## src/rtl/dma_channel_arbiter.sv

```systemverilog
// Round-robin arbiter sharing one DMA load/store engine between NUM_CH requesting channels.
// Defining DMA_ARB_TIMEOUT_EN adds a BUSY-state watchdog that aborts a stalled transfer after TIMEOUT cycles.
module dma_channel_arbiter #(
    parameter int NUM_CH     = 4,
    parameter int ADDR_WIDTH = 12,
    parameter int SIZE_WIDTH = 8,
    parameter int MODE_WIDTH = 4,
    parameter int TIMEOUT    = 255
) (
    input  logic                         clk,
    input  logic                         rst,
    input  logic [NUM_CH-1:0]            req_valid,
    input  logic [NUM_CH*ADDR_WIDTH-1:0] req_addr,
    input  logic [NUM_CH*SIZE_WIDTH-1:0] req_size,
    input  logic [NUM_CH*MODE_WIDTH-1:0] req_mode,
    output logic [NUM_CH-1:0]            req_ack,
    output logic [NUM_CH-1:0]            done,
    output logic [NUM_CH-1:0]            err,
    output logic                         busy,
    output logic [$clog2(NUM_CH)-1:0]    grant_id,
    output logic                         eng_valid_in,
    output logic [ADDR_WIDTH-1:0]        eng_addr,
    output logic [SIZE_WIDTH-1:0]        eng_size,
    output logic [MODE_WIDTH-1:0]        eng_mode,
    input  logic                         eng_valid_out
);
    localparam int ID_W = $clog2(NUM_CH);

    typedef enum logic [1:0] {IDLE, BUSY, DONE} state_t;

    state_t                  state_reg, state_next;
    logic [ID_W-1:0]         rr_ptr_reg, grant_id_reg, winner, rr_next;
    logic [ADDR_WIDTH-1:0]   addr_reg;
    logic [SIZE_WIDTH-1:0]   size_reg, cnt_reg;
    logic [MODE_WIDTH-1:0]   mode_reg;
    logic                    err_reg;
    logic                    has_req, desc_ok, last_beat, timeout_hit;

    logic [ADDR_WIDTH-1:0]   addr_arr [NUM_CH];
    logic [SIZE_WIDTH-1:0]   size_arr [NUM_CH];
    logic [MODE_WIDTH-1:0]   mode_arr [NUM_CH];

    generate
        for (genvar gi = 0; gi < NUM_CH; gi++) begin : g_unpack
            assign addr_arr[gi] = req_addr[gi*ADDR_WIDTH +: ADDR_WIDTH];
            assign size_arr[gi] = req_size[gi*SIZE_WIDTH +: SIZE_WIDTH];
            assign mode_arr[gi] = req_mode[gi*MODE_WIDTH +: MODE_WIDTH];
        end
    endgenerate

    // Scan downward so the lowest offset from the pointer is the last (winning) assignment.
    always_comb begin
        int          idx;
        logic [ID_W-1:0] idx_w;
        winner = '0;
        for (int k = NUM_CH - 1; k >= 0; k--) begin
            idx = int'(rr_ptr_reg) + k;
            if (idx >= NUM_CH) begin
                idx = idx - NUM_CH;
            end
            idx_w = idx[ID_W-1:0];
            if (req_valid[idx_w]) begin
                winner = idx_w;
            end
        end
    end

    assign has_req   = |req_valid;
    assign desc_ok   = (size_arr[winner] != '0) &&
                       ((mode_arr[winner] == MODE_WIDTH'(1)) || (mode_arr[winner] == MODE_WIDTH'(2)));
    assign last_beat = eng_valid_out && (cnt_reg == size_reg - SIZE_WIDTH'(1));
    assign rr_next   = (grant_id_reg == ID_W'(NUM_CH - 1)) ? '0 : grant_id_reg + 1'b1;
    assign grant_id  = grant_id_reg;

`ifdef DMA_ARB_TIMEOUT_EN
    localparam int WD_W = $clog2(TIMEOUT + 1);
    logic [WD_W-1:0] wd_reg;
    assign timeout_hit = !eng_valid_out && (wd_reg == WD_W'(TIMEOUT - 1));

    always_ff @(posedge clk) begin
        if (rst || state_reg != BUSY || eng_valid_out) begin
            wd_reg <= '0;
        end else begin
            wd_reg <= wd_reg + 1'b1;
        end
    end
`else
    assign timeout_hit = 1'b0;
`endif

    always_comb begin
        state_next   = state_reg;
        req_ack      = '0;
        done         = '0;
        err          = '0;
        busy         = 1'b0;
        eng_valid_in = 1'b0;
        eng_addr     = '0;
        eng_size     = '0;
        eng_mode     = '0;
        case (state_reg)
            IDLE: begin
                // No handshake while reset is held: nothing would be latched.
                if (has_req && !rst) begin
                    req_ack[winner] = 1'b1;
                    state_next      = desc_ok ? BUSY : DONE;
                end
            end
            BUSY: begin
                busy         = 1'b1;
                eng_valid_in = 1'b1;
                eng_addr     = addr_reg;
                eng_size     = size_reg;
                eng_mode     = mode_reg;
                if (last_beat || timeout_hit) begin
                    state_next = DONE;
                end
            end
            DONE: begin
                done[grant_id_reg] = 1'b1;
                err[grant_id_reg]  = err_reg;
                state_next         = IDLE;
            end
            default: state_next = IDLE;
        endcase
    end

    always_ff @(posedge clk) begin
        if (rst) begin
            state_reg    <= IDLE;
            rr_ptr_reg   <= '0;
            grant_id_reg <= '0;
            addr_reg     <= '0;
            size_reg     <= '0;
            mode_reg     <= '0;
            cnt_reg      <= '0;
            err_reg      <= 1'b0;
        end else begin
            state_reg <= state_next;
            case (state_reg)
                IDLE: begin
                    if (has_req) begin
                        grant_id_reg <= winner;
                        addr_reg     <= addr_arr[winner];
                        size_reg     <= size_arr[winner];
                        mode_reg     <= mode_arr[winner];
                        err_reg      <= !desc_ok;
                        cnt_reg      <= '0;
                    end
                end
                BUSY: begin
                    if (eng_valid_out) begin
                        cnt_reg <= cnt_reg + 1'b1;
                    end
                    if (timeout_hit) begin
                        err_reg <= 1'b1;
                    end
                end
                DONE: begin
                    cnt_reg    <= '0;
                    rr_ptr_reg <= rr_next;
                end
                default: ;
            endcase
        end
    end
endmodule
```

## config.mk

```make
export PLATFORM = ihp-sg13g2
export DESIGN_NAME = dma_channel_arbiter
export DESIGN_NICKNAME = d
export VERILOG_FILES = /design/src/rtl/dma_channel_arbiter.sv
export SDC_FILE = /design/constraint.sdc
export NUM_CORES = 1
export LEC_CHECK = 0
export BUFFER_PORTS_ARGS = -buffer_cell sg13g2_buf_4
export CAP_MARGIN = 20
export CORE_AREA = 18 18 132 135
export CTS_BUF_LIST = sg13g2_buf_4
export DETAILED_ROUTE_END_ITERATION = 12
export DIE_AREA = 0 0 150 153
export HOLD_SLACK_MARGIN = 0.02
export PLACE_DENSITY = 0.71
export SLEW_MARGIN = 30
export SYNTH_ARGS = -nofsm -noshare
export SYNTH_HDL_FRONTEND = slang
export SYNTH_SLANG_ARGS = --single-unit
export TNS_END_PERCENT = 5
```

## constraint.sdc

```tcl
create_clock -name clk -period 1.6 [get_ports clk]
set_input_delay 0.32 -clock clk [delete_from_list [all_inputs] [get_ports clk]]
set_output_delay 0.32 -clock clk [all_outputs]
set_load 0.03 [all_outputs]
```

; Word level (Yosys, flattened, before mapping)
; Cells that the tools add are included.
[totals]
regBits = 39
in_bits = 103
out_inout_bits = 40
word_cells = 103
[op_classes]
addsub = 10
order_cmp = 13
eq_ne = 10
n_mux = 45
bitwise_logic = 2
n_reduce_logical = 15
[ops]
columns = operator, n
row1 = $mux W8, 5
row2 = $mux W12, 3
row3 = $mux W4, 7
row4 = $bmux W12 S2, 1
row5 = $mux W2, 12
row6 = $pmux W8 S3, 1
row7 = $lt A2 B3 Y1 const B, 6
row8 = $bmux W8 S2, 1
row9 = $ge A3 B3 Y1 const B, 4
row10 = $add A8 B1 Y8 const B, 1
row11 = $bmux W1 S2, 4
row12 = $bmux W4 S2, 1
row13 = $eq A8 B8 Y1, 1
row14 = $ne A2 B2 Y1 const B, 4
row15 = $reduce_bool A8 Y1, 1
row16 = $sub A2 B1 Y2 const B, 4
row17 = $sub A8 B1 Y8 const B, 1
row18 = $mux W1, 7
row19 = $add A2 B2 Y3 const B, 2
row20 = $logic_and A1 B1 Y1, 5
row21 = $and A4 B4 Y4, 1
row22 = $demux W1 S2, 2
row23 = $eq A2 B2 Y1 const B, 2
row24 = $eq A4 B1 Y1 const B, 1
row25 = 15 further kinds, 18

; Longest topological paths before layout
; Gate-level depths: netlist of the first run.
[depth]
word_depth = 19
depth_mapped = 9

; Worst setup path after synthesis of the first run
; No wires, ideal clock.
[synth_timing]
path_type = input-to-output
startpoint = input port req_valid[2]
endpoint = output port req_ack[2]
t_arrival_ns = 1.478
t_required_ns = 1.280
path_slack_ns = -0.198
stages = 8
cell_sequence = nor2b_1 a221oi_1 nor2b_1 buf_8 buf_8 buf_2 inv_1 nor4_1
[synth_via]
elab_chain_cells = 12
word_cells_on_any_way = 21
classes_between = 2 x order compare / 16 x mux / 3 x reduce/logical
[synth_rtl]
columns = item, line
row1 = start: declaration, 12  ; input logic [NUM_CH-1:0] req_valid,
row2 = $bmux W1 S2, 62  ; if (req_valid[idx_w]) begin
row3 = $mux W1 (implied by the code), 62
row4 = $mux W2 (4 in a row), 62
row5 = $lt A2 B3 Y1 (implied by the code) or $ge A2 B1 Y1 (tied branches), 105  ; req_ack[winner] = 1'b1;
row6 = $logic_and A1 B1 Y1 (implied by the code), 105
row7 = $mux W1 (implied by the code), 105
row8 = $demux W1 S2, 105
row9 = $mux W4 (*), 104  ; if (has_req && !rst) begin
row10 = $mux W4 (*), 101  ; case (state_reg)
row11 = end: declaration, 16  ; output logic [NUM_CH-1:0] req_ack,
; Mark *: on every way between the ends. The rest lies on a longest branch, timed or not. The select of a mux whose other input is x is not followed.

; Final worst setup path of the first run
[layout_timing]
startpoint = register rr_ptr_reg[1]
endpoint = register state_reg[0]
[layout_via]
elab_chain_cells = 19
word_cells_on_any_way = 42
classes_between = 7 x add/sub / 4 x order compare / 2 x eq/ne / 25 x mux / 1 x bitwise / 3 x reduce/logical
[layout_rtl]
columns = item, line
row1 = start: declaration, 32  ; logic [ID_W-1:0] rr_ptr_reg, grant_id_reg, winner, rr_next;
row2 = start signal: assignment, 161  ; rr_ptr_reg <= rr_next;
row3 = $add A2 B2 Y3, 57  ; idx = int'(rr_ptr_reg) + k;
row4 = $ge A3 B3 Y1 or $sub A2 B1 Y2 (tied branches), "58, 59"
row5 = $mux W2, 58  ; if (idx >= NUM_CH) begin
row6 = $bmux W1 S2, 62
row7 = $mux W1 (implied by the code), 62
row8 = $mux W2 (3 in a row), 62
row9 = $mux W2 (*), 62
row10 = $not A2 Y3 (implied by the code) (*), "69, 70"
row11 = $bmux W4 S2, 70  ; ((mode_arr[winner] == MODE_WIDTH'(1)) || (mode_arr[winner] == MODE_WIDTH'(2)));
row12 = $mux W4 (implied by the code) (2 in a row), 70
row13 = $eq A4 B1 Y1 or $eq A4 B2 Y1 (tied branches), 70
row14 = $logic_or A1 B1 Y1, 70
row15 = $logic_and A1 B1 Y1 (*), 69  ; assign desc_ok = (size_arr[winner] != '0) &&
row16 = $mux W2 (*), 106  ; state_next = desc_ok ? BUSY : DONE;
row17 = $mux W2 (*), 104
row18 = $pmux W2 S2 (*), 101
row19 = end signal: assignment, 139  ; state_reg <= state_next;
row20 = end: declaration, 31  ; state_t state_reg, state_next;
; Marked as above.
; A chain may end at the register's enable or synchronous reset.

==> impl_metrics.tcl, run 1 <==
set metrics [dict create \
    status "finished with violations" \
    violations "setup timing" \
    largest_reg_flops 12 \
    placed_cell_area_sq_um 7750 \
    max_cap_violations 0 \
    crit_arrival_ns 1.77 \
    drive_gt1_share_pct 34.5 \
    drt_pass1_iterations 4 \
    synth_xor_area_share_pct 3.70 \
    n_antenna_cell 0 \
    ys_seq_area_share_pct 37.4 \
    postSynthAreaPerCell_sq_um 16.8 \
    cts_htree_levels 3 \
    drv_fanout 0 \
    clock_skew_ns 0.00353 \
    place.gp.congestion 0.627 \
    crit_path_start "rr_ptr_reg[1]" \
    cp-end-kind "register" \
    die_w_microns 150 \
    holdBufCountCts 0 \
    fin_crit_sh_pct 103 \
    grt_max_degree 9 \
    synth-seq-cells 39 \
    fin_area_sq_um 8130 \
    start_kind "register" \
    pin_count 143 \
    cts.path.max_buffers 2 \
    wire_per_inst_microns 26.6 \
    port_buffers 142 \
    core-area_sq_um 12900 \
    nWellTaps 0 \
    clock.fmax_mhz 605 \
    synth_comb_area_leader "simple AND/OR/NAND/NOR gates" \
    relSlewSlack_pct 87.4 \
    dieHeight_microns 153 \
    grtUsageTotal_pct 8.70 \
    vias 2895 \
    synthToLayoutAreaGrowth_pct 59.4 \
    synth_simple_gate_area_share_pct 24.1 \
    fin_crit_ns 1.65 \
    cts_root_buffer "buf_4" \
    rsz0062_at_grt "yes" \
    dp.final_hpwl_microns 12300 \
    reg2reg_from "rr_ptr_reg[1]" \
    fin_ws_ns -0.0533 \
    via_per_inst 5.40 \
    grt_pass1_wl_microns 22200 \
    hp-start "addr_reg[6]" \
    hold_class "reg -> reg" \
    path_clk_slew_ns 0.04 \
    muxShareOfSynthArea_pct 20.1 \
    ff_latch_area_sq_um 1910 \
    multi_input_area_sq_um 2950 \
    cts.sink_count 39 \
    fill_cells 657 \
    p_leak_uw 0.366 \
    antenna_left 0 \
    tritoncts "built" \
    drc 0 \
    crit_fanout 5 \
    required_ns 1.72 \
    grt-ovfl-total 0 \
    worst_pin_slew_ns 0.317 \
    grt_pass1_vias 3205 \
    max-vdd-ir-drop_v 0.00513 \
    yosysWarnings 1 \
    rows 30 \
    drt-initial-drc-count 160 \
    antenna_found_initial 0 \
    hold_viol 0 \
    synth_compound_area_share_pct 8.43 \
    syn_inst 304 \
    design.die.area_sq_um 23000 \
    start_util_pct 39.5 \
    setup_violations 6 \
    clk_latency_ns 0.23 \
    r2r_slack_ns -0.05 \
    totalWireLength_microns 14300 \
    numCtsBuffers 9 \
    crit_type "reg -> reg" \
    slew_viol_final 0 \
    num-nets-final 640 \
    synth_area_sq_um 5100 \
    finalPower_uw 3190 \
    pwr_density_cell_nw_per_um2 392 \
    synth_cell_types 31 \
]
==> cells in the final DEF, fill, tap and decap left out, types with 4 or more instances in the layout <==
cell,netlist,final
tiehi,1,39
nor4_1,11,5
nor2_1,19,19
a221oi_1,4,4
nand2_1,57,57
mux4_1,24,24
nor2b_1,8,7
dfrbpq_1,39,37
mux2_1,6,6
nor3_1,6,6
a21oi_1,32,30
buf_1,15,46
and2_1,27,27
inv_1,9,8
nand2b_1,6,6
buf_4,0,154
xnor2_1,9,9
nor4_2,0,6
nand3_1,5,5
buf_2,4,7
buf_8,3,6
xor2_1,4,4
==> area by class of cell <==
| class | count | share of cell area [%] |
|---|---|---|
| multi-input combinational | 232 | 36.3 |
| timing repair buffer | 207 | 34.2 |
| sequential | 39 | 23.5 |
| tie | 39 | 3.48 |
| clock buffer | 9 | 1.61 |
| inverter | 9 | 0.781 |
| clock inverter | 1 | 0.0669 |
==> cells in the mapped netlist, drive strengths merged <==
cell    count  area, sq um
nand2      57          414
dfrbpq     39         1910
a21oi      33          305
and2       27          245
mux4       24          914
buf        23          261
nor2       19          138
nor4       11          120
inv         9         49.0
xnor2       9          131
nor2b       8         72.6
nand2b      7         68.9
mux2        6          109
nor3        6         54.4
nand3       5         45.4
a221oi      4         58.1
xor2        4         58.1
a21o        3         38.1
o21ai       2         18.1
or3         2         25.4
a22oi       1         10.8
and4        1         14.5
nand4       1         10.9
or2         1         9.07
or4         1         14.5
tiehi       1         7.26
==> what timing repair did <==
| item | in CTS | in global routing |
|---|---|---|
| gates cloned | 0 | 0 |
| setup buffers | 5 | 1 |
| setup endpoints to repair | 13 | 31 |
| resized for setup | 16 | 11 |
| pin swaps | 5 | 7 |
==> metrics by stage <==
step | util [%] | std cells | hold slack, ns | setup WS (ns) | TNS, ns
3_3_place_gp | 60.1 | 520 | 0.287 | -0.218 | -2.14
3_5_place_dp | 60.1 | 520 | 0.289 | -0.257 | -2.86
4_1_cts | 62.3 | 535 | 0.285 | -0.0783 | -0.338
6_report | 63.0 | 536 | 0.299 | -0.0533 | -0.160
5_1_grt | 63.0 | 536 | 0.282 | -0.150 | -0.811
2_1_floorplan | - | 342 | 0.277 | -0.0592 | -0.162
==> critical path: stages (launching register included) <==
cell,delay (ns)
dfrbpq_2,0.21
mux2_1,0.17
a221oi_1,0.18
buf_8,0.14
buf_2,0.11
mux4_1,0.25
nor4_2,0.15
a221oi_1,0.10
buf_2,0.12
a21o_1,0.11
==> per-layer routing <==
metal / wire length (microns) / track usage [%]
Metal4: 270 / 0.448
Metal5: 0 / 0
Metal3: 5790 / 13.0
Metal2: 8190 / 22.2
==> cell families (layout without fill, tap and decap cells) <==
kind of cell,after synthesis,count (layout)
XOR/XNOR,13,13
AND/OR/NAND/NOR,146,146
flip-flops,39,39
multiplexers,30,30
buffers and inverters,32,226
AO/OA/AOI/OAI,43,43
other,1,39
==> worst paths after layout <==
kind,depth (start not counted),end
max,9,state_reg[0]
min,2,addr_reg[6]
max reg2reg,9,state_reg[0]
min reg2reg,2,addr_reg[6]
==> power breakdown <==
group	internal [uW]	switching (uW)
logic	672	513
registers	1500	67.8
clock network	208	225
total	2380	805
Note: power is estimated with default switching activity, not from simulation.
==> run 2: changes to the inputs <==
- CORE_AREA: 18 18 132 135 -> 18 18 125 128
- DIE_AREA: 0 0 150 153 -> 0 0 143 146
- PLACE_DENSITY: 0.71 -> 0.79
==> impl_metrics.tcl, run 2 (synthesis results as in run 1) <==
set metrics [dict create \
    status "finished clean" \
    tritoncts "built" \
    cp-end-kind "register" \
    cts_root_buffer "buf_4" \
    final_cell_mix "151 x buf_4, 56 x nand2_1, 45 x buf_1" \
    grt_max_degree 9 \
    fin_area_sq_um 8060 \
    via_per_inst 5.46 \
    rows 28 \
    cp_slowest_cell "mux4_1" \
    utilization_pct 71.5 \
    crit_fanout 8 \
    core-area_sq_um 11300 \
    crit_chain "mux2_1 -> a221oi_1 -> buf_2 -> buf_8 -> mux4_1 -> nor4_2 -> a221oi_1 -> buf_2 -> a21o_1" \
    grt-ovfl-total 0 \
    largest_reg_flops 12 \
    start_util_pct 45.2 \
    fin_crit_sh_pct 99.1 \
    rr_worst_depth 9 \
    num-nets-final 641 \
    numCtsBuffers 9 \
    setup_violations 0 \
    hold_ws_ns 0.298 \
    die_w_microns 143 \
    placed_cells 525 \
    totalWireLength_microns 14700 \
    pin_count 143 \
    fin_crit_ns 1.59 \
    drc 0 \
    placed_cell_area_sq_um 7770 \
    start_kind "register" \
    max-vdd-ir-drop_v 0.00422 \
    cts.sink_count 39 \
    p_leak_uw 0.264 \
    max_cap_violations 0 \
    synthToLayoutAreaGrowth_pct 58.0 \
    required_ns 1.72 \
    clk_latency_ns 0.23 \
    hp-start "addr_reg[1]" \
    grt_pass1_vias 3164 \
    holdBufCountCts 0 \
    pwr_density_cell_nw_per_um2 393 \
    dieHeight_microns 146 \
    nWellTaps 0 \
    r2r_slack_ns 0.01 \
    drive_gt1_share_pct 34.8 \
    relSlewSlack_pct 88.9 \
    design.die.area_sq_um 20900 \
    worst_pin_slew_ns 0.278 \
    drt-initial-drc-count 170 \
    n_antenna_cell 0 \
    fin_tns_setup_ns 0 \
    crit_type "reg -> reg" \
    cts.path.max_buffers 2 \
    antenna_found_initial 0 \
    clock.fmax_mhz 631 \
    finalNonFillerCells 537 \
    hold_path_end "addr_reg[1]" \
    timing.rr.end "state_reg[0]" \
    reg2reg_from "rr_ptr_reg[1]" \
    critPathTopFamily "multiplexers" \
    wire_per_inst_microns 27.3 \
    vias 2934 \
    crit_arrival_ns 1.71 \
    hold_viol 0 \
    hold_class "reg -> reg" \
    final_common_cell "buf_4" \
    clock_skew_ns 0.00510 \
    drv_fanout 0 \
    dp.final_hpwl_microns 12800 \
    slew_viol_final 0 \
    place.gp.congestion 0.648 \
    grt_pass1_wl_microns 22600 \
    antenna_left 0 \
    worstHoldPathCells 2 \
    slowest_delay_ns 0.25 \
    cts_htree_levels 3 \
    path_clk_slew_ns 0.04 \
    grtUsageTotal_pct 9.81 \
    port_buffers 142 \
    drt_pass1_iterations 4 \
    rsz0062_at_grt "yes" \
    critPathBufInv 3 \
]
run 2: what timing repair did:
item                       in CTS  in global routing
gates cloned                    0                  0
setup endpoints to repair      11                 28
setup buffers                   1                  1
resized for setup               6                 21
pin swaps                       1                  9
run 2: stage by stage:
stage | total power, uW | setup WS [ns]
after floorplan | 2260 | -0.0592
after global placement | 2650 | -0.165
after detailed placement | 2690 | -0.212
after CTS | 3130 | -0.00839
after global routing | 3320 | -0.0900
final | 3170 | 0.0144
run 2: layout make-up:
class	instances	area (sq um)
clock buffers	9	131
tie cells	39	283
fillers	551	3220
flip-flops and latches	39	1910
clock inverters	1	5.44
inverters	9	58.1
multi-input cells	232	2950
repair buffers	208	2720
run 2: report_power, final:
group | internal, uW | switching (uW)
clock | 208 | 228
sequential | 1500 | 67.9
combinational | 648 | 516
total | 2360 | 812
run 2: worst max path at each step:
stage                              from           end  slack [ns]  cells after the start
after global routing      rr_ptr_reg[1]  state_reg[0]       -0.09                      9
after detailed placement   req_valid[2]       err_reg       -0.21                     11
after floorplan            req_valid[2]    req_ack[2]       -0.06                      8
after global placement     req_valid[2]  state_reg[0]       -0.17                     11
final                     rr_ptr_reg[1]  state_reg[0]        0.01                      9
after CTS                 rr_ptr_reg[1]  state_reg[0]      -0.008                     11
run 2: routing by layer:
layer / vias up / wire, microns / track usage (%)
Metal1: 1551 / - / -
Metal2: 1304 / 8830 / 27.2
Metal3: 79 / 5400 / 13.2
Metal4: 0 / 440 / 0.325
Metal5: - / 0 / 0
run 2: tightest hold or removal path: stages, from the launching register on:
cell and delay (ns):
dfrbpq_1 0.18, nand2_1 0.03, a21oi_1 0.05
==> run 3: changes to the inputs <==
--- a/config.mk
+++ b/config.mk
@@ -8,10 +8,11 @@
 export BUFFER_PORTS_ARGS = -buffer_cell sg13g2_buf_4
 export CAP_MARGIN = 20
-export CORE_AREA = 18 18 125 128
+export CORE_AREA = 18 18 121 124
 export CTS_BUF_LIST = sg13g2_buf_4
 export DETAILED_ROUTE_END_ITERATION = 12
-export DIE_AREA = 0 0 143 146
+export DIE_AREA = 0 0 139 142
 export HOLD_SLACK_MARGIN = 0.02
-export PLACE_DENSITY = 0.79
+export PLACE_DENSITY = 0.81
+export RECOVER_POWER = 100
 export SLEW_MARGIN = 30
 export SYNTH_ARGS = -nofsm -noshare
==> constraint.sdc (replaced) <==
create_clock -name clk -period 1.8 [get_ports clk]
set_input_delay 0.36 -clock clk [delete_from_list [all_inputs] [get_ports clk]]
set_output_delay 0.36 -clock clk [all_outputs]
set_load 0.1 [all_outputs]
==> impl_metrics.tcl, run 3 (synthesis results as in run 1) <==
set metrics [dict create \
    pwr_density_cell_nw_per_um2 370 \
    path_clk_slew_ns 0.04 \
    largest_reg_flops 12 \
    worst_pin_slew_ns 0.455 \
    grt_pass1_wl_microns 21400 \
    holdBufCountCts 0 \
    drive_gt1_share_pct 29.7 \
    drt_pass1_iterations 4 \
    critPathBufInv 4 \
    design.die.area_sq_um 19700 \
    final_cell_mix "118 x buf_4, 57 x nand2_1, 56 x buf_1" \
    crit_arrival_ns 1.36 \
    max_cap_violations 0 \
    p_leak_uw 0.228 \
    drc 0 \
    fill_cells 517 \
    cp_slowest_cell "dfrbpq_2" \
    status "finished clean" \
    critPathTopFamily "buffers and inverters" \
    cts.path.max_buffers 2 \
    hold_class "reg -> reg" \
    antenna_found_initial 0 \
    cts_root_buffer "buf_4" \
    drv_fanout 0 \
    fin_ws_ns 0.0837 \
    crit_path_frequent_cell "buf_8" \
    grtUsageTotal_pct 9.89 \
    via_per_inst 5.52 \
    core-area_sq_um 10500 \
    clock.fmax_mhz 583 \
    place.gp.congestion 0.615 \
    max-vdd-ir-drop_v 0.00504 \
    r2r_slack_ns 0.13 \
    required_ns 1.44 \
    start_util_pct 48.7 \
    cts.sink_count 39 \
    hold_path_end "addr_reg[0]" \
    hp-start "addr_reg[0]" \
    n_antenna_cell 0 \
    slew_viol_final 0 \
    clock_skew_ns 0.00649 \
    synthToLayoutAreaGrowth_pct 50.4 \
    grt-ovfl-total 0 \
    timing.rr.end "state_reg[0]" \
    tritoncts "built" \
    totalWireLength_microns 13900 \
    nWellTaps 0 \
    antenna_left 0 \
    wire_per_inst_microns 26.8 \
    rr_worst_depth 8 \
    crit_fanout 4 \
    num-nets-final 623 \
    crit_chain "mux2_1 -> a221oi_1 -> buf_8 -> buf_8 -> inv_4 -> nor4_2 -> buf_8" \
    start_kind "register" \
    worstHoldPathCells 2 \
    port_buffers 142 \
    clk_latency_ns 0.23 \
    hold_viol 0 \
    reg2reg_from "rr_ptr_reg[1]" \
    grt_max_degree 9 \
    cts_htree_levels 3 \
    grt_pass1_vias 3032 \
    finalPower_uw 2840 \
    fin_crit_sh_pct 95.3 \
    setup_violations 0 \
    fin_crit_ns 1.72 \
    pin_count 143 \
    crit_type "reg -> out" \
    slowest_delay_ns 0.20 \
    dieHeight_microns 142 \
    relSlewSlack_pct 81.9 \
    die_w_microns 139 \
    utilization_pct 73.2 \
    cp-end-kind "output port" \
    rows 27 \
    dp.final_hpwl_microns 12100 \
    numCtsBuffers 9 \
    final_common_cell "buf_4" \
    preCtsSetupSlack_ns -0.106 \
    vias 2864 \
    drt-initial-drc-count 206 \
]
[run 3: cell count changes in the layout (fill, tap and decap cells not counted)]
cell | previous run | this run
buf_4 | 151 | 118
buf_1 | 45 | 56
buf_2 | 11 | 16
a21oi_1 | 30 | 33
a21oi_2 | 3 | 0
inv_1 | 7 | 9
inv_2 | 2 | 0
nor3_1 | 6 | 4
nor3_2 | 0 | 2
buf_8 | 10 | 9
nand2_1 | 56 | 57
nand2_2 | 1 | 0
[run 3: worst max-delay path by stage]
stage                   endpoint           from  depth (start not counted)
global placement    state_reg[0]   req_valid[2]                         10
finish                req_ack[3]  rr_ptr_reg[1]                          7
floorplan             req_ack[3]   req_valid[0]                          7
CTS                   req_ack[3]  rr_ptr_reg[1]                          7
global route          req_ack[3]  rr_ptr_reg[1]                          9
detailed placement  state_reg[0]   req_valid[2]                         10
[run 3: cell type report]
cell class / instances / area [sq um] / share of cell area (%)
Inverter: 9 / 54.4 / 0.709
Tie cell: 39 / 283 / 3.69
Clock buffer: 9 / 131 / 1.70
Timing Repair Buffer: 190 / 2350 / 30.6
Clock inverter: 1 / 5.44 / 0.0709
Multi-Input combinational cell: 232 / 2940 / 38.3
Sequential cell: 39 / 1910 / 24.9
[run 3: power by group]
part / switching, uW / internal, uW
registers: 64.1 / 1330
clock network: 197 / 185
logic: 540 / 516
[run 3: metrics by stage]
stage | hold slack (ns) | TNS (ns) | instances | area [sq um]
global placement | 0.287 | -0.0561 | 506 | 7640
detailed placement | 0.291 | -0.309 | 506 | 7640
CTS | 0.302 | 0 | 516 | 7800
global route | 0.315 | -0.0164 | 519 | 7670
floorplan | 0.277 | -1.36 | 342 | 5510
finish | 0.299 | 0 | 519 | 7670
[run 3: what timing repair did]
action | 4_1_cts | 5_1_grt
setup buffers | 0 | 3
setup endpoints to repair | 3 | 5
pin swaps | 1 | 3
gates resized for setup | 4 | 6
[run 3: worst reg2reg max path: stages (launching register included)]
cell	delay, ns
dfrbpq_2	0.20
mux2_1	0.16
a221oi_1	0.20
buf_8	0.14
buf_8	0.09
mux4_1	0.24
nor4_1	0.19
a221oi_1	0.19
a21o_1	0.15
[run 3: metal layers]
metal	part of all wire [%]	vias up	GRT usage, %	wire length [microns]
Metal2	59	1287	28.1	8150
Metal3	39	60	13.5	5380
Metal5	0	-	0	0
Metal4	2.7	0	0	371
Metal1	-	1517	-	-
